`src/rtl/seq_divider_pkg.sv`:
```
// Shared types and helpers for the seq_divider coprocessor.
package seq_divider_pkg;

  typedef enum logic [1:0] {
    IDLE   = 2'd0,
    BUSY   = 2'd1,
    FINISH = 2'd2
  } state_e;

  function automatic int cnt_width(input int width);
    return $clog2(width + 1);
  endfunction

endpackage

```
`src/rtl/div_step.sv`:
```
// One restoring shift-subtract step: shift the next dividend bit into the
// partial remainder and subtract the divisor if it fits.
module div_step #(
  parameter int WIDTH = 8
) (
  input  logic [WIDTH-1:0] rem_i,
  input  logic [WIDTH-1:0] q_i,
  input  logic [WIDTH-1:0] divisor_i,
  output logic [WIDTH-1:0] rem_o,
  output logic [WIDTH-1:0] q_o
);

  logic [WIDTH:0] shifted;
  logic [WIDTH:0] trial;

  // The extra top bit makes the borrow of the subtract its sign bit.
  assign shifted = {rem_i, q_i[WIDTH-1]};
  assign trial   = shifted - {1'b0, divisor_i};

  always_comb begin
    if (!trial[WIDTH]) begin
      rem_o = trial[WIDTH-1:0];
    end else begin
      rem_o = shifted[WIDTH-1:0];
    end
    q_o = {q_i[WIDTH-2:0], ~trial[WIDTH]};
  end

endmodule

```
`src/rtl/seq_divider.sv`:
```
// Multi-cycle restoring divider with start/finish handshake and div-by-zero flag.
// Define SEQ_DIVIDER_SIGNED_EN for two's complement operands (truncating division).
module seq_divider
  import seq_divider_pkg::*;
#(
  parameter int WIDTH = 8
) (
  input  logic             clk_i,
  input  logic             reset_i,
  input  logic             start_i,
  input  logic [WIDTH-1:0] dividend_i,
  input  logic [WIDTH-1:0] divisor_i,
  output logic             busy_o,
  output logic             finish_o,
  output logic             div_zero_o,
  output logic [WIDTH-1:0] quotient_o,
  output logic [WIDTH-1:0] remainder_o
);

  localparam int CW = cnt_width(WIDTH);

  state_e           state_q, state_d;
  logic [WIDTH-1:0] rem_q, rem_d;
  logic [WIDTH-1:0] q_q, q_d;
  logic [WIDTH-1:0] dvsr_q, dvsr_d;
  logic [CW-1:0]    cnt_q, cnt_d;
  logic [WIDTH-1:0] quot_q, quot_d;
  logic [WIDTH-1:0] remd_q, remd_d;
  logic             dz_q, dz_d;
  logic [WIDTH-1:0] step_rem, step_q;
  logic [WIDTH-1:0] dvd_mag, dvs_mag;
  logic [WIDTH-1:0] quot_fix, remd_fix;

  div_step #(.WIDTH(WIDTH)) u_step (
    .rem_i     (rem_q),
    .q_i       (q_q),
    .divisor_i (dvsr_q),
    .rem_o     (step_rem),
    .q_o       (step_q)
  );

`ifdef SEQ_DIVIDER_SIGNED_EN
  logic neg_q_q, neg_q_d;
  logic neg_r_q, neg_r_d;

  always_comb begin
    dvd_mag  = dividend_i[WIDTH-1] ? -dividend_i : dividend_i;
    dvs_mag  = divisor_i[WIDTH-1]  ? -divisor_i  : divisor_i;
    neg_q_d  = neg_q_q;
    neg_r_d  = neg_r_q;
    if (state_q == IDLE && start_i) begin
      neg_q_d = dividend_i[WIDTH-1] ^ divisor_i[WIDTH-1];
      neg_r_d = dividend_i[WIDTH-1];
    end
    // MIN/-1 yields magnitude 2^(WIDTH-1), which reads back as MIN.
    quot_fix = neg_q_q ? -step_q   : step_q;
    remd_fix = neg_r_q ? -step_rem : step_rem;
  end

  always_ff @(posedge clk_i) begin
    if (reset_i) begin
      neg_q_q <= 1'b0;
      neg_r_q <= 1'b0;
    end else begin
      neg_q_q <= neg_q_d;
      neg_r_q <= neg_r_d;
    end
  end
`else
  always_comb begin
    dvd_mag  = dividend_i;
    dvs_mag  = divisor_i;
    quot_fix = step_q;
    remd_fix = step_rem;
  end
`endif

  // State register
  always_ff @(posedge clk_i) begin
    if (reset_i) begin
      state_q <= IDLE;
    end else begin
      state_q <= state_d;
    end
  end

  // Next-state logic
  always_comb begin
    state_d = state_q;
    case (state_q)
      IDLE: begin
        if (start_i) begin
          state_d = (divisor_i != '0) ? BUSY : FINISH;
        end
      end
      BUSY: begin
        if (cnt_q == CW'(1)) begin
          state_d = FINISH;
        end
      end
      FINISH:  state_d = IDLE;
      default: state_d = IDLE;
    endcase
  end

  // Outputs decoded from registered state
  always_comb begin
    busy_o      = (state_q == BUSY);
    finish_o    = (state_q == FINISH);
    div_zero_o  = dz_q;
    quotient_o  = quot_q;
    remainder_o = remd_q;
  end

  // Datapath; result registers only move on the edge into FINISH
  always_comb begin
    rem_d  = rem_q;
    q_d    = q_q;
    dvsr_d = dvsr_q;
    cnt_d  = cnt_q;
    quot_d = quot_q;
    remd_d = remd_q;
    dz_d   = dz_q;
    case (state_q)
      IDLE: begin
        if (start_i) begin
          if (divisor_i != '0) begin
            rem_d  = '0;
            q_d    = dvd_mag;
            dvsr_d = dvs_mag;
            cnt_d  = CW'(WIDTH);
          end else begin
            quot_d = '1;
            remd_d = dividend_i;
            dz_d   = 1'b1;
          end
        end
      end
      BUSY: begin
        rem_d = step_rem;
        q_d   = step_q;
        cnt_d = cnt_q - CW'(1);
        if (cnt_q == CW'(1)) begin
          quot_d = quot_fix;
          remd_d = remd_fix;
          dz_d   = 1'b0;
        end
      end
      default: ;
    endcase
  end

  always_ff @(posedge clk_i) begin
    if (reset_i) begin
      rem_q  <= '0;
      q_q    <= '0;
      dvsr_q <= '0;
      cnt_q  <= '0;
      quot_q <= '0;
      remd_q <= '0;
      dz_q   <= 1'b0;
    end else begin
      rem_q  <= rem_d;
      q_q    <= q_d;
      dvsr_q <= dvsr_d;
      cnt_q  <= cnt_d;
      quot_q <= quot_d;
      remd_q <= remd_d;
      dz_q   <= dz_d;
    end
  end

endmodule

```
`config.mk`:
```
export PLATFORM = asap7
export DESIGN_NAME = seq_divider
export DESIGN_NICKNAME = d
export VERILOG_FILES = /design/src/rtl/seq_divider_pkg.sv /design/src/rtl/div_step.sv /design/src/rtl/seq_divider.sv
export SDC_FILE = /design/constraint.sdc
export NUM_CORES = 1
export LEC_CHECK = 0
export BUFFER_PORTS_ARGS = -buffer_cell BUFx2_ASAP7_75t_R
export CORE_ASPECT_RATIO = 1.1
export CORE_MARGIN = 1
export CORE_UTILIZATION = 47
export CORNER = TC
export DETAILED_ROUTE_END_ITERATION = 12
export PLACE_DENSITY = 0.68
export SYNTH_ARGS = -nofsm -noshare
export SYNTH_HDL_FRONTEND = slang
export SYNTH_HIERARCHICAL = 1
export SYNTH_MINIMUM_KEEP_SIZE = 0
export SYNTH_SLANG_ARGS = --single-unit
```
`constraint.sdc`:
```
# times in ps, capacitances in fF
create_clock -name clk_i -period 700 [get_ports clk_i]
set_input_delay 70 -clock clk_i [delete_from_list [all_inputs] [get_ports clk_i]]
set_output_delay 70 -clock clk_i [all_outputs]
set_load 0.5 [all_outputs]
```
# Word level (Yosys, flattened, before mapping)
# Cells that the tools add are included.
totals:
  register_bits: 47
  inputBits: 19
  out_inout_bits: 19
op_classes:
  bitwise_logic: 1
  addsub: 2
  n_mux: 26
  n_reduce_logical: 7
  eq_ne: 7
op_table:
  columns: ["operator", "n"]
  rows:
  - ["8-bit two-way mux", 11]
  - ["8-bit one-hot mux with 2 select lines", 4]
  - ["9-bit by 8-bit subtractor with 9-bit output", 1]
  - ["4-bit two-way mux", 2]
  - ["4-bit one-hot mux with 2 select lines", 1]
  - ["8-bit nonzero test", 1]
  - ["2-bit two-way mux", 3]
  - ["2-bit inequality test (second input constant)", 3]
  - ["3-bit AND reduction", 2]
  - ["4-bit by 1-bit equality test with 1-bit output (second input constant)", 1]
  - ["2-bit one-hot mux with 2 select lines", 1]
  - ["4-bit AND reduction", 1]
  - ["4-bit by 1-bit subtractor with 4-bit output (second input constant)", 1]
  - ["1-bit two-way mux", 3]
  - ["2-bit by 1-bit equality test with 1-bit output (second input constant)", 1]
  - ["2-bit equality test (second input constant)", 1]
  - ["2-bit zero test", 1]
  - ["2-bit by 1-bit inequality test with 1-bit output (second input constant)", 1]
  - ["1-bit one-hot mux with 2 select lines", 1]
  - ["2-bit AND reduction", 1]
  - ["2-bit nonzero test", 1]
  - ["1-bit inverter", 1]

# Logic depth before layout (Yosys ltp)
# Gate-level depths: netlist (run 1).
logic_depth:
  ltp_word: 4
  mapped_depth: 14

# Hierarchy
# The synthesis (run 1) kept the hierarchy.
by_module_without_submodules:
  columns: ["mod", "n_inst", "area_per_inst_um2", "cells_each"]
  rows:
  - ["seq_divider", 1, 33.315, 244]
  - ["div_step", 1, 8.340, 79]

# Worst setup path before layout (run 1)
# Ideal clock, no wire load.
synth_timing:
  kind: "register -> register"
  startpoint: "register q_q[7]"
  endpoint: "register remd_q[6] (netlist: remainder_o[6])"
  stages_incl_launch_ff: 13
  path_slack_ps: 321.1
  arrival_ps: 358.8
  n_path_buf: 0
  setup_ps: 20.1
  synth_period_minus_slack_ps: 378.9
  t_required_ps: 679.9
  path_cell_list: "DFFHQNx1 INVx1 INVx1 AND2x2 FAx1 MAJx2 OA211x2 AOI221x1 OA211x2 XOR2x2 AND3x1 AOI221x1 AOI211x1"
synth_between:
  elab_chain_cells: 4
synth_lines:
  columns: ["item", "line_no", "rtl"]
  rows:
  - ["start: declaration", "seq_divider.sv:24", "logic [WIDTH-1:0] q_q, q_d;"]
  - ["start signal: assignment", "seq_divider.sv:164", "q_q <= q_d;"]
  - ["9-bit by 8-bit subtractor with 9-bit output", "div_step.sv:18", "assign trial = shifted - {1'b0, divisor_i};"]
  - ["8-bit two-way mux", "div_step.sv:21", "if (!trial[WIDTH]) begin"]
  - ["net remd_fix[6]", "seq_divider.sv:32", "logic [WIDTH-1:0] quot_fix, remd_fix;"]
  - ["8-bit two-way mux", "seq_divider.sv:143", "if (cnt_q == CW'(1)) begin"]
  - ["8-bit one-hot mux with 2 select lines", "seq_divider.sv:124", "case (state_q)"]
  - ["end signal: assignment", "seq_divider.sv:168", "remd_q <= remd_d;"]
  - ["end: declaration", "seq_divider.sv:28", "logic [WIDTH-1:0] remd_q, remd_d;"]
# The timed path passes the listed nets, and every way through them passes these cells. The select of a mux whose other input is x is not followed.
# A chain may end at the register's enable or synchronous reset.

# Final worst setup path (run 1)
layout_timing:
  startpoint: "register state_q[0]"
  endpoint: "output busy_o"
layout_between:
  elab_chain_cells: 1
layout_lines:
  columns: ["item", "line_no", "rtl"]
  rows:
  - ["start: declaration", "seq_divider.sv:22", "state_e state_q, state_d;"]
  - ["start signal: assignment", "seq_divider.sv:83", "state_q <= state_d;"]
  - ["2-bit by 1-bit equality test with 1-bit output", "seq_divider.sv:108", "busy_o = (state_q == BUSY);"]
  - ["end: declaration", "seq_divider.sv:13", "output logic busy_o,"]
# Every way passes these cells.

==> results of run 1 <==
-- flip-flops by register name, indices dropped and copies added (netlist names) --
register,flops
quotient_o,8
q_q,8
remainder_o,8
div_zero_o,1
state_q,2
rem_q,8
cnt_q,4
dvsr_q,8
-- how the worst max path moves through the flow --
| stage | startpoint | end | slack [ps] | depth (start not counted) |
|---|---|---|---|---|
| 6_report | state_q[0] | busy_o | 217 | 4 |
| 5_1_grt | state_q[0] | busy_o | 195 | 4 |
| 4_1_cts | state_q[0] | busy_o | 218 | 4 |
| 3_5_place_dp | state_q[0] | busy_o | 289 | 4 |
| 3_3_place_gp | state_q[0] | busy_o | 293 | 4 |
| 2_1_floorplan | q_q[7] | remainder_o[6] | 321 | 12 |
-- critical path, stage by stage, from the launching register on --
cell,delay (ps)
DFFHQNx1_ASAP7_75t_R,81
INVx1_ASAP7_75t_R,51
NAND2x2_ASAP7_75t_R,66
INVx1_ASAP7_75t_R,106
BUFx2_ASAP7_75t_R,50
-- placed cells by master (no fill, tap or decap), drive strengths merged, types with 11 or more instances in the layout --
cell type and count:
INV 63, DFFHQN 47, BUF 44, AOI21 21
OAI21 17, AND3 17, OA211 14, NAND2 14
XNOR2 13, OR4 11
-- stage by stage --
stage / power [mW] / hold slack [ps] / std cells
after floorplan: 0.150 / 56.4 / 323
after global placement: 0.157 / 58.7 / 408
after detailed placement: 0.157 / 58.4 / 408
after CTS: 0.192 / 31.0 / 416
after global routing: 0.198 / 29.1 / 416
final: 0.191 / 31.6 / 416
-- cell families after synthesis --
family / after synthesis
compound gates: 95
buf+inv: 86
simple gates: 76
flops: 47
xor+xnor: 14
fa+ha+maj: 5
-- power breakdown --
part           total, mW  switching, mW  leakage (nW)  internal, mW
Clock             0.0380         0.0257         0.674        0.0122
Combinational     0.0631         0.0334          25.3        0.0297
Sequential        0.0901        0.00360          10.5        0.0865
-- per-layer routing --
| layer | vias to the layer above | track usage | wire, um |
|---|---|---|---|
| M1 | 1139 | - | - |
| M2 | 1563 | 0.152 | 273 |
| M3 | 136 | 0.155 | 378 |
| M4 | 28 | 0.0190 | 59 |
| M5 | 0 | 0.0241 | 29 |
| M6 | 0 | 0 | 0 |
| M7 | - | 0 | 0 |
-- final cells by class --
type,instances,area [um^2],share of cell area
Clock inverter,1,0.102,0.00228
Inverter,62,2.73,0.0610
Tap cell,72,2.10,0.0470
Timing Repair Buffer,37,2.70,0.0603
Multi-Input combinational cell,190,22.8,0.511
Sequential cell,47,13.7,0.306
Clock buffer,7,0.554,0.0124
==> qor.log, run 1 <==
INFO  outcome        status=completed
INFO  global_routing grt_pass1_wl=1220um
INFO  sta            setup_viol=0
INFO  sta            max_clock_freq=2070MHz
INFO  floorplan      std_cell_rows=36
INFO  yosys          synth_top_cell_area_share=0.329
INFO  yosys          synthesis.area_per_instance=0.129um^2
INFO  clocking       clock-sinks=47
INFO  yosys          synth_simple_gate_area_frac=0.179
INFO  yosys          fraction_of_synthesized_cell_area_in_xor_and_xnor_cells=0.0543
INFO  clocking       max-clock-path-buffers=2
INFO  placement      buffer_ports.inserted=37
INFO  sta            final.setup.worst_slack=217ps
INFO  worst_setup_path worst_path_required=630ps
INFO  job            cap_violations=0
INFO  final_layout   antennaDiodeCount=0
INFO  pwr            p_per_area=4280nW/um^2
INFO  yosys          synthAdderAreaFrac=0.0193
INFO  final_layout   final_core_util=0.516
INFO  hold_path      worstHoldPathType=in2reg
INFO  worst_setup_path start_kind=register
INFO  global_routing grt_use_total=0.0722
INFO  yosys          synth_largest_area_cell=DFFHQNx1_ASAP7_75t_R
INFO  sta            maxSlewViolCount=0
INFO  floorplan      die_x_extent=11.0um
INFO  yosys          synth.yosys.seq_area_share=0.329
INFO  clocking       cts_setup_buffers=0
INFO  global_routing overflow=0
INFO  yosys          post_synthesis_register_bit_count=47
INFO  floorplan      design.die.area=130um^2
INFO  floorplan      floorplan.initialDensity=0.481
INFO  sta            final.min_clock_period=483ps
INFO  final_layout   design_area=44.7um^2
INFO  yosys          synth.area.top_cells=DFFHQNx1_ASAP7_75t_R (33%), INVx1_ASAP7_75t_R (6.4%), AOI21x1_ASAP7_75t_R (5.9%)
INFO  sta            final-hold-violation-count=0
INFO  route          routed-via-count=2866
INFO  hold_path      holdPathEnd=q_q[6]
INFO  yosys          synth_cells=323
INFO  pwr            power.static_leakage=36.5nW
INFO  route          drc_violations=0
INFO  yosys          yosys_warnings=33
INFO  worst_setup_path worst-r2r-setup-slack=277ps
INFO  clocking       clkLatencyLatePin=57ps
INFO  route          routed_wl=741um
INFO  sta            timing.max_slew.rel_slack=0.361
INFO  yosys          postSynth.asyncResetShare=0
INFO  sta            max_slew.worst_pin.slew=205ps
INFO  clocking       h_tree_levels=2
INFO  clocking       tritoncts=done
INFO  worst_setup_path reg2reg_from=q_q[7]
INFO  worst_setup_path timing.critical_path.fanout_max=21
INFO  route          detail-route-antenna-nets=0
INFO  worst_setup_path timing.rr.end=remainder_o[6]
INFO  worst_setup_path crit_path_end_kind=output pin
INFO  yosys          synth.distinct_cells=39
INFO  clocking       root_buffer=BUFx2_ASAP7_75t_R
INFO  sta            layout_worst_path_cycle_share=0.691
INFO  sta            fin_skew=6.80ps
INFO  yosys          synth_commonest_cells=INVx1_ASAP7_75t_R (61), DFFHQNx1_ASAP7_75t_R (47), AOI21x1_ASAP7_75t_R (21), AND3x1_ASAP7_75t_R (17), OAI21x1_ASAP7_75t_R (17)
INFO  final_layout   nNetsFinal=364
INFO  placement      pre_cts_slack=289ps
INFO  yosys          synth_comb_area_leader=compound AO/OA/AOI/OAI gates
INFO  clocking       cts_inserted_buffers=5
INFO  route          drtPass1Iterations=2
INFO  worst_setup_path cp_data_arrival_time=413ps
INFO  route          post_drt_wl_per_cell=1.78um
INFO  worst_setup_path worstRegToRegCells=12
INFO  yosys          synth_compound_area_frac=0.295
INFO  pwr            irDropWorstVdd=1.02mV
INFO  route          initialDrtViolationCount=47
INFO  clocking       clkTransAtPathRegs=44ps
INFO  global_routing pin_count_of_the_biggest_net_entering_global_routing=26
INFO  sta            unrepaired_setup_endpoints_after_global_routing=false
INFO  yosys          syn-cell-area=41.7um^2
INFO  clocking       cts_hold_buf=0
INFO  final_layout   fillCellCount=479
INFO  yosys          synthMostInstantiatedCell=INVx1_ASAP7_75t_R
INFO  floorplan      io-pin-count=38
INFO  clocking       post_cts_resize_count=0
INFO  floorplan      chipHeight=11.9um
INFO  global_routing grt_pass1_vias=2643
INFO  route          routed_via_density=6.89
INFO  sta            setup_tns=0ps
INFO  yosys          synthFlopType=DFFHQNx1_ASAP7_75t_R
INFO  hold_path      hold_path_startpoint=dividend_i[6]
INFO  placement      instance_area_after_placement=44.1um^2
INFO  placement      gpl.final_weighted_congestion=0.552
INFO  final_layout   final_layout_size_suffix_gt1_frac=0.297
INFO  final_layout   area.growth.synth_to_final=7.35%
INFO  floorplan      core=86.6um^2
INFO  worst_setup_path criticalPathCategory=reg2out
INFO  hold_path      worstHoldPathCells=3
INFO  yosys          postSynthNetCount=344
INFO  placement      detail_placement_hpwl=571um
No activity file was read; power rests on OpenSTA's default activity.
==> inputs of run 2 (changes only) <==
- PLACE_DENSITY: 0.68 -> 0.71
- clock period: 700 -> 390 ps (I/O delays scaled with it)
==> run 2 against run 1 <==
Effect of this change:
- the run now ends with negative setup slack unresolved
- critical endpoint is now remainder_o[7]
- first-iteration DRC count increased by 26%
- register-to-register slack got worse by 290 ps
- power increased by 97%
- largest cell class unchanged
- design area increased by 4.7%
- clock power increased by 150%
- hold slack got worse by 25 ps
==> qor.log, run 2 (synthesis results as in run 1) <==
INFO  worst_setup_path worst_path_required=433ps [was 630 ps]
INFO  final_layout   fillCellCount=449 [was 479]
INFO  sta            max_clock_freq=2510MHz
INFO  global_routing grt_pass1_wl=1310um [was 1220 um]
INFO  placement      instance_area_after_placement=44.9um^2 [was 44.1 um^2]
INFO  hold_path      worstHoldPathCells=2 [was 3]
INFO  floorplan      die_x_extent=11.0um [unchanged]
INFO  floorplan      std_cell_rows=36 [unchanged]
INFO  worst_setup_path criticalPathCategory=reg2reg [was reg2out]
INFO  placement      detail_placement_hpwl=583um [was 571 um]
INFO  worst_setup_path cp_data_arrival_time=441ps [was 413 ps]
INFO  route          drc_violations=0 [unchanged]
INFO  clocking       clkTransAtPathRegs=49ps [was 44 ps]
INFO  floorplan      design.die.area=130um^2 [unchanged]
INFO  worst_setup_path timing.rr.end=remainder_o[7] [was remainder_o[6]]
INFO  clocking       root_buffer=BUFx2_ASAP7_75t_R [unchanged]
INFO  hold_path      holdPathEnd=dvsr_q[3] [was q_q[6]]
INFO  final_layout   most-common-layout-cells=INVx1_ASAP7_75t_R (60), BUFx2_ASAP7_75t_R (50), DFFHQNx1_ASAP7_75t_R (47) [was INVx1_ASAP7_75t_R (61), DFFHQNx1_ASAP7_75t_R (47), BUFx2_ASAP7_75t_R (43)]
INFO  worst_setup_path worstRegToRegCells=14 [was 12]
INFO  clocking       clkLatencyLatePin=58ps [was 57 ps]
INFO  clocking       tritoncts=done [unchanged]
INFO  global_routing globalRoute.busiestLayer=M3 [unchanged]
INFO  floorplan      core=86.6um^2 [unchanged]
INFO  final_layout   design_area=46.8um^2 [was 44.7 um^2]
INFO  route          routed_via_density=6.75 [was 6.89]
INFO  final_layout   nNetsFinal=385 [was 364]
INFO  final_layout   final_common_cell=INVx1_ASAP7_75t_R [unchanged]
INFO  global_routing pin_count_of_the_biggest_net_entering_global_routing=26 [unchanged]
INFO  clocking       max-clock-path-buffers=2 [unchanged]
INFO  global_routing grtUsagem4=0.0181 [was 0.0190]
INFO  floorplan      io-pin-count=38 [unchanged]
INFO  sta            max_slew.worst_pin.slew=211ps [was 205 ps]
INFO  sta            timing.max_slew.rel_slack=0.340 [was 0.361]
INFO  route          post_drt_wl_per_cell=1.78um [about the same]
INFO  global_routing grt_pass1_vias=2798 [was 2643]
INFO  clocking       clock-sinks=47 [unchanged]
INFO  hold_path      worstHoldPathType=in2reg [unchanged]
INFO  route          routed_wl=776um [was 741 um]
INFO  worst_setup_path start_kind=register [unchanged]
INFO  global_routing grt.m2_usage=0.165 [was 0.152]
INFO  job            cap_violations=0 [unchanged]
INFO  route          detail-route-antenna-nets=0 [unchanged]
INFO  sta            final.setup.worst_slack=-8.55ps [was 217 ps]
INFO  pwr            p_per_area=8050nW/um^2 [was 4280 nW/um^2]
INFO  outcome        status=finished with violations [was completed]
INFO  worst_setup_path crit_path_end_kind=register [was output pin]
INFO  global_routing global_route.usage.m3=0.165 [was 0.155]
INFO  sta            setup_viol=2 [was 0]
INFO  route          drtPass1Iterations=3 [was 2]
INFO  sta            layout_worst_path_cycle_share=1.02
INFO  hold_path      hold_path_startpoint=divisor_i[3] [was dividend_i[6]]
INFO  sta            unrepaired_setup_endpoints_after_global_routing=true [was false]
INFO  clocking       h_tree_levels=2 [unchanged]
INFO  sta            final-hold-violation-count=0 [unchanged]
INFO  final_layout   final_layout_size_suffix_gt1_frac=0.340 [was 0.297]
INFO  placement      buffer_ports.inserted=37 [unchanged]
INFO  floorplan      floorplan.initialDensity=0.481 [unchanged]
INFO  final_layout   antennaDiodeCount=0 [unchanged]
INFO  sta            maxSlewViolCount=0 [unchanged]
INFO  placement      gpl.final_weighted_congestion=0.579 [was 0.552]
INFO  sta            fin_skew=6.51ps [was 6.80 ps]
INFO  route          initialDrtViolationCount=59 [was 47]
INFO  pwr            power.static_leakage=39.7nW [was 36.5 nW]
INFO  sta            setup_tns=-10.0ps [was 0 ps]
INFO  global_routing overflow=0 [unchanged]
INFO  worst_setup_path timing.critical_path.fanout_max=2 [was 21]
INFO  clocking       cts_inserted_buffers=5 [unchanged]
INFO  route          routed-via-count=2948 [was 2866]
INFO  sta            final.min_clock_period=399ps
INFO  pwr            irDropWorstVdd=2.22mV [was 1.02 mV]
INFO  global_routing grt_use_total=0.0765 [was 0.0722]
INFO  final_layout   area.growth.synth_to_final=12.4% [was 7.35%]
INFO  worst_setup_path worst-r2r-setup-slack=-9ps [was 277 ps]
INFO  outcome        violations_in_the_final_reports=negative setup slack
INFO  floorplan      chipHeight=11.9um [unchanged]
INFO  worst_setup_path reg2reg_from=q_q[7] [unchanged]
-- run 2: changes by cell type in the layout (fill, tap and decap cells not counted) --
cell,previous run,this run
BUFx3_ASAP7_75t_R,0,13
BUFx2_ASAP7_75t_R,43,50
BUFx24_ASAP7_75t_R,0,1
INVx1_ASAP7_75t_R,61,60
INVx2_ASAP7_75t_R,1,2
-- run 2: layer usage --
layer	wire (um)	up-vias
M1	-	1181
M2	304	1606
M3	393	134
M4	53	27
M5	24	0
M6	0	0
M7	0	-
-- run 2: area by class of cell --
class                   count  area [um^2]  area share
multi-input cells         190         22.8       0.488
inverters                  62         2.74      0.0585
well taps                  72         2.10      0.0448
repair buffers             58         4.42      0.0944
flip-flops and latches     47         13.7       0.293
clock buffers               7        0.919      0.0196
clock inverters             1        0.102     0.00218
-- run 2: how the worst max path moves through the flow --
stage | start | to | slack (ps)
after global routing | q_q[7] | remainder_o[7] | -21
after floorplan | q_q[7] | remainder_o[6] | 11
after global placement | q_q[7] | remainder_o[7] | 8
after CTS | q_q[7] | remainder_o[7] | -9
final | q_q[7] | remainder_o[7] | -9
after detailed placement | q_q[7] | remainder_o[7] | 5
-- run 2: per-stage QoR --
step                instances  worst slack (ps)  total power, mW   util  hold slack [ps]
floorplan                 323              11.1            0.270      -             47.9
detailed placement        418              4.93            0.285  0.519             58.0
global route              437             -21.0            0.388  0.541             4.31
global placement          418              8.36            0.285  0.519             58.7
CTS                       435             -8.84            0.376  0.538             6.84
finish                    437             -8.55            0.377  0.541             6.90
-- run 2: power breakdown --
group          switching (mW)  total, mW  internal (mW)
clock network          0.0497     0.0945         0.0448
logic                  0.0613      0.121         0.0592
registers             0.00661      0.162          0.155
-- run 2: critical path: stages, from the launching register on --
cell,delay (ps)
DFFHQNx1_ASAP7_75t_R,62
INVx1_ASAP7_75t_R,12
INVx1_ASAP7_75t_R,10
AND2x2_ASAP7_75t_R,23
FAx1_ASAP7_75t_R,27
INVx1_ASAP7_75t_R,19
FAx1_ASAP7_75t_R,31
AO21x1_ASAP7_75t_R,26
AO221x1_ASAP7_75t_R,32
AND3x1_ASAP7_75t_R,27
OA211x2_ASAP7_75t_R,29
XNOR2x1_ASAP7_75t_R,23
AND3x1_ASAP7_75t_R,28
AOI221x1_ASAP7_75t_R,15
AOI211x1_ASAP7_75t_R,19
-- run 2: what timing repair did --
| item | in CTS | in global routing |
|---|---|---|
| setup buffers | 1 | 2 |
| hold buffers | 8 | 0 |
| endpoints found under the hold margin | 8 | 0 |
| gates resized for setup | 0 | 1 |
| setup endpoints to repair | 2 | 8 |
==> inputs of run 3 (changes only) <==
- ABC_AREA: not set -> 1
- CORE_MARGIN: 1 -> 1.5
- PLACE_DENSITY: 0.71 -> 0.7
==> run 3 against run 2 <==
Effect of this change:
- the flow now finishes without violations
- fmax is 6.1% higher
- setup slack better by 23 ps
- global-route usage is 1.5 points lower
- via count is 9.2% higher
- clock power is 30% lower
- sequential power hardly changed
- non-clock buffer count is 2 lower
- design area is 13% higher
- utilization is 0.25 points lower
- sequential share of layout area is 3.3 points lower
- synthesized area is 14% higher
- critical endpoint is now remainder_o[5]
- largest cell class unchanged
==> qor.log, run 3 <==
INFO  sta            timing.max_slew.rel_slack=0.454 [was 0.340]
INFO  yosys          postSynthNetCount=430 [was 344]
INFO  yosys          synth.area.top_cells=DFFHQNx1_ASAP7_75t_R (29%), OAI21x1_ASAP7_75t_R (14%), NOR2x1_ASAP7_75t_R (9.8%) [was DFFHQNx1_ASAP7_75t_R (33%), INVx1_ASAP7_75t_R (6.4%), AOI21x1_ASAP7_75t_R (5.9%)]
INFO  yosys          yosys_warnings=33 [unchanged]
INFO  worst_setup_path worst_path_required=434ps [was 433 ps]
INFO  sta            setup_viol=0 [was 2]
INFO  final_layout   area.growth.synth_to_final=11.3% [was 12.4%]
INFO  placement      buffer_ports.inserted=37 [unchanged]
INFO  pwr            p_per_area=7550nW/um^2 [was 8050 nW/um^2]
INFO  worst_setup_path timing.rr.end=remainder_o[5] [was remainder_o[7]]
INFO  global_routing grt_pass1_vias=2952 [was 2798]
INFO  final_layout   fin_cells=525 [was 437]
INFO  sta            layout_worst_path_cycle_share=0.963 [was 1.02]
INFO  hold_path      worstHoldPathType=in2reg [unchanged]
INFO  outcome        status=completed [was finished with violations]
INFO  route          routed_wl=849um [was 776 um]
INFO  worst_setup_path worstRegToRegCells=13 [was 14]
INFO  worst_setup_path worst-r2r-setup-slack=14ps [was -9 ps]
INFO  yosys          synth_largest_area_cell=DFFHQNx1_ASAP7_75t_R [unchanged]
INFO  sta            final.setup.worst_slack=14.3ps [was -8.55 ps]
INFO  route          drc_violations=0 [unchanged]
INFO  clocking       clkTransAtPathRegs=42ps [was 49 ps]
INFO  sta            max_slew.worst_pin.slew=175ps [was 211 ps]
INFO  yosys          synth_comb_area_leader=simple AND/OR/NAND/NOR gates [was compound AO/OA/AOI/OAI gates]
INFO  floorplan      io-pin-count=38 [unchanged]
INFO  global_routing grt_use_total=0.0616 [was 0.0765]
INFO  final_layout   final_layout_size_suffix_gt1_frac=0.220 [was 0.340]
INFO  clocking       clkLatencyLatePin=59ps [was 58 ps]
INFO  yosys          synthFlopType=DFFHQNx1_ASAP7_75t_R [unchanged]
INFO  job            cap_violations=0 [unchanged]
INFO  worst_setup_path reg2reg_from=dvsr_q[0] [was q_q[7]]
INFO  yosys          synth_compound_area_frac=0.265 [was 0.295]
INFO  yosys          postSynth.asyncResetShare=0 [unchanged]
INFO  clocking       max-clock-path-buffers=2 [unchanged]
INFO  global_routing grt_pass1_wl=1390um [was 1310 um]
INFO  placement      dpl.cell_count=508 [was 418]
INFO  clocking       h_tree_levels=2 [unchanged]
INFO  yosys          synth_top_cell_area_share=0.289 [was 0.329]
INFO  final_layout   fillCellCount=558 [was 449]
INFO  yosys          synthMostInstantiatedCell=INVx1_ASAP7_75t_R [unchanged]
INFO  pwr            power.static_leakage=43.9nW [was 39.7 nW]
INFO  route          detail-route-antenna-nets=0 [unchanged]
INFO  route          routed-via-count=3218 [was 2948]
INFO  clocking       root_buffer=BUFx2_ASAP7_75t_R [unchanged]
INFO  final_layout   antennaDiodeCount=0 [unchanged]
INFO  sta            maxSlewViolCount=0 [unchanged]
INFO  floorplan      core=98.1um^2 [was 86.6 um^2]
INFO  final_layout   final_common_cell=INVx1_ASAP7_75t_R [unchanged]
INFO  route          post_drt_wl_per_cell=1.62um [was 1.78 um]
INFO  worst_setup_path timing.critical_path.fanout_max=3 [was 2]
INFO  floorplan      floorplan.initialDensity=0.484 [was 0.481]
INFO  global_routing pin_count_of_the_biggest_net_entering_global_routing=32 [was 26]
INFO  yosys          synth.distinct_cells=26 [was 39]
INFO  pwr            power=0.398mW [was 0.377 mW]
INFO  hold_path      holdPathEnd=dvsr_q[0] [was dvsr_q[3]]
INFO  worst_setup_path cp_data_arrival_time=420ps [was 441 ps]
INFO  sta            final-hold-violation-count=0 [unchanged]
INFO  yosys          synth_simple_gate_area_frac=0.275 [was 0.179]
INFO  clocking       cts_inserted_buffers=5 [unchanged]
INFO  final_layout   nNetsFinal=469 [was 385]
INFO  yosys          synthesis.area_per_instance=0.116um^2 [was 0.129 um^2]
INFO  hold_path      hold_path_startpoint=divisor_i[0] [was divisor_i[3]]
INFO  sta            fin_skew=6.92ps [was 6.51 ps]
INFO  clocking       clock-sinks=47 [unchanged]
INFO  placement      detail_placement_hpwl=652um [was 583 um]
INFO  final_layout   most-common-layout-cells=INVx1_ASAP7_75t_R (71), OAI21x1_ASAP7_75t_R (55), NOR2x1_ASAP7_75t_R (53) [was INVx1_ASAP7_75t_R (60), BUFx2_ASAP7_75t_R (50), DFFHQNx1_ASAP7_75t_R (47)]
INFO  worst_setup_path start_kind=register [unchanged]
INFO  yosys          synthAdderAreaFrac=0.00861 [was 0.0193]
INFO  floorplan      die_x_extent=12.6um [was 11.0 um]
INFO  sta            final.min_clock_period=376ps [was 399 ps]
INFO  yosys          synth.yosys.seq_area_share=0.289 [was 0.329]
INFO  global_routing overflow=0 [unchanged]
INFO  sta            max_clock_freq=2660MHz [was 2510 MHz]
INFO  yosys          post_synthesis_register_bit_count=47 [unchanged]
INFO  worst_setup_path crit_path_end_kind=register [unchanged]
INFO  route          routed_via_density=6.13 [was 6.75]
INFO  yosys          synth_cells=409 [was 323]
INFO  hold_path      worstHoldPathCells=3 [was 2]
INFO  placement      gpl.final_weighted_congestion=0.538 [was 0.579]
INFO  route          drtPass1Iterations=2 [was 3]
INFO  floorplan      design.die.area=170um^2 [was 130 um^2]
INFO  yosys          syn-cell-area=47.4um^2 [was 41.7 um^2]
INFO  pwr            irDropWorstVdd=2.47mV [was 2.22 mV]
INFO  floorplan      std_cell_rows=38 [was 36]
INFO  placement      pre_cts_slack=14.5ps [was 4.93 ps]
INFO  floorplan      chipHeight=13.5um [was 11.9 um]
INFO  yosys          synth_commonest_cells=INVx1_ASAP7_75t_R (72), OAI21x1_ASAP7_75t_R (55), NOR2x1_ASAP7_75t_R (53), DFFHQNx1_ASAP7_75t_R (47), AOI21x1_ASAP7_75t_R (32) [was INVx1_ASAP7_75t_R (61), DFFHQNx1_ASAP7_75t_R (47), AOI21x1_ASAP7_75t_R (21), AND3x1_ASAP7_75t_R (17), OAI21x1_ASAP7_75t_R (17)]
INFO  clocking       tritoncts=done [unchanged]
INFO  route          initialDrtViolationCount=46 [was 59]
INFO  worst_setup_path criticalPathCategory=reg2reg [unchanged]
INFO  yosys          fraction_of_synthesized_cell_area_in_xor_and_xnor_cells=0.0483 [was 0.0543]
-- run 3: worst max path at each step --
stage | startpoint | end | slack (ps) | cells past startpoint
floorplan | q_q[7] | remainder_o[4] | 35 | 13
global placement | dvsr_q[0] | remainder_o[6] | 23 | 14
detailed placement | rem_q[0] | remainder_o[6] | 14 | 13
CTS | rem_q[0] | remainder_o[6] | 11 | 13
global route | dvsr_q[0] | remainder_o[6] | -3 | 14
finish | dvsr_q[0] | remainder_o[5] | 14 | 13
-- run 3: through the flow --
| stage | area, um^2 | setup TNS (ps) | utilization | hold WS [ps] |
|---|---|---|---|---|
| after floorplan | 47.4 | 0 | - | 48.5 |
| after global placement | 51.4 | 0 | 0.524 | 60.0 |
| after detailed placement | 51.4 | 0 | 0.524 | 60.4 |
| after CTS | 52.1 | 0 | 0.532 | 0.0429 |
| after global routing | 52.8 | -2.54 | 0.538 | 0.00840 |
| final | 52.8 | 0 | 0.538 | 2.98 |
-- run 3: area by class of cell --
type | instances | area, um^2 | share of cell area
clock buffer | 6 | 0.437 | 0.00829
timing repair buffer | 56 | 4.32 | 0.0818
inverter | 76 | 3.48 | 0.0660
sequential | 47 | 13.7 | 0.260
clock inverter | 2 | 0.146 | 0.00276
tap | 76 | 2.22 | 0.0420
multi-input combinational | 262 | 28.5 | 0.539
-- run 3: per-layer routing --
| metal | up-vias | GRT usage | part of all wire | wire (um) |
|---|---|---|---|---|
| M7 | - | 0 | 0 | 0 |
| M6 | 0 | 0 | 0 | 0 |
| M5 | 0 | 0.0159 | 0.026 | 22 |
| M4 | 20 | 0.0160 | 0.061 | 52 |
| M3 | 118 | 0.125 | 0.49 | 415 |
| M2 | 1734 | 0.142 | 0.42 | 358 |
| M1 | 1346 | - | - | - |
-- run 3: cells by family (layout without fill, tap and decap cells) --
| family | count (synthesis) | after routing |
|---|---|---|
| compound gates | 112 | 112 |
| buf+inv | 101 | 140 |
| fa+ha+maj | 2 | 2 |
| xor+xnor | 14 | 15 |
| simple gates | 133 | 133 |
| flops | 47 | 47 |
-- run 3: what timing repair did --
action,4_1_cts,5_1_grt
hold buffers,2,5
resized for setup,0,1
hold endpoints to repair,2,5
setup endpoints to repair,0,7
setup buffers,0,1
-- run 3: power breakdown --
part           switching (mW)  leakage, nW  internal [mW]
logic                   0.101         32.9         0.0688
clock network          0.0486        0.563         0.0178
registers             0.00506         10.5          0.157
total                   0.155         43.9          0.243
-- run 3: worst max-delay path, stage by stage, from the launching register on --
cell and delay [ps]:
DFFHQNx1_ASAP7_75t_R 62, INVx2_ASAP7_75t_R 14, INVx1_ASAP7_75t_R 12, NOR2x1_ASAP7_75t_R 15, FAx1_ASAP7_75t_R 37, INVx1_ASAP7_75t_R 21
FAx1_ASAP7_75t_R 42, AO21x1_ASAP7_75t_R 32, XNOR2x2_ASAP7_75t_R 37, OAI21x1_ASAP7_75t_R 12, AND3x1_ASAP7_75t_R 30, AO21x1_ASAP7_75t_R 20
NOR2x1_ASAP7_75t_R 16, NOR2x2_ASAP7_75t_R 13
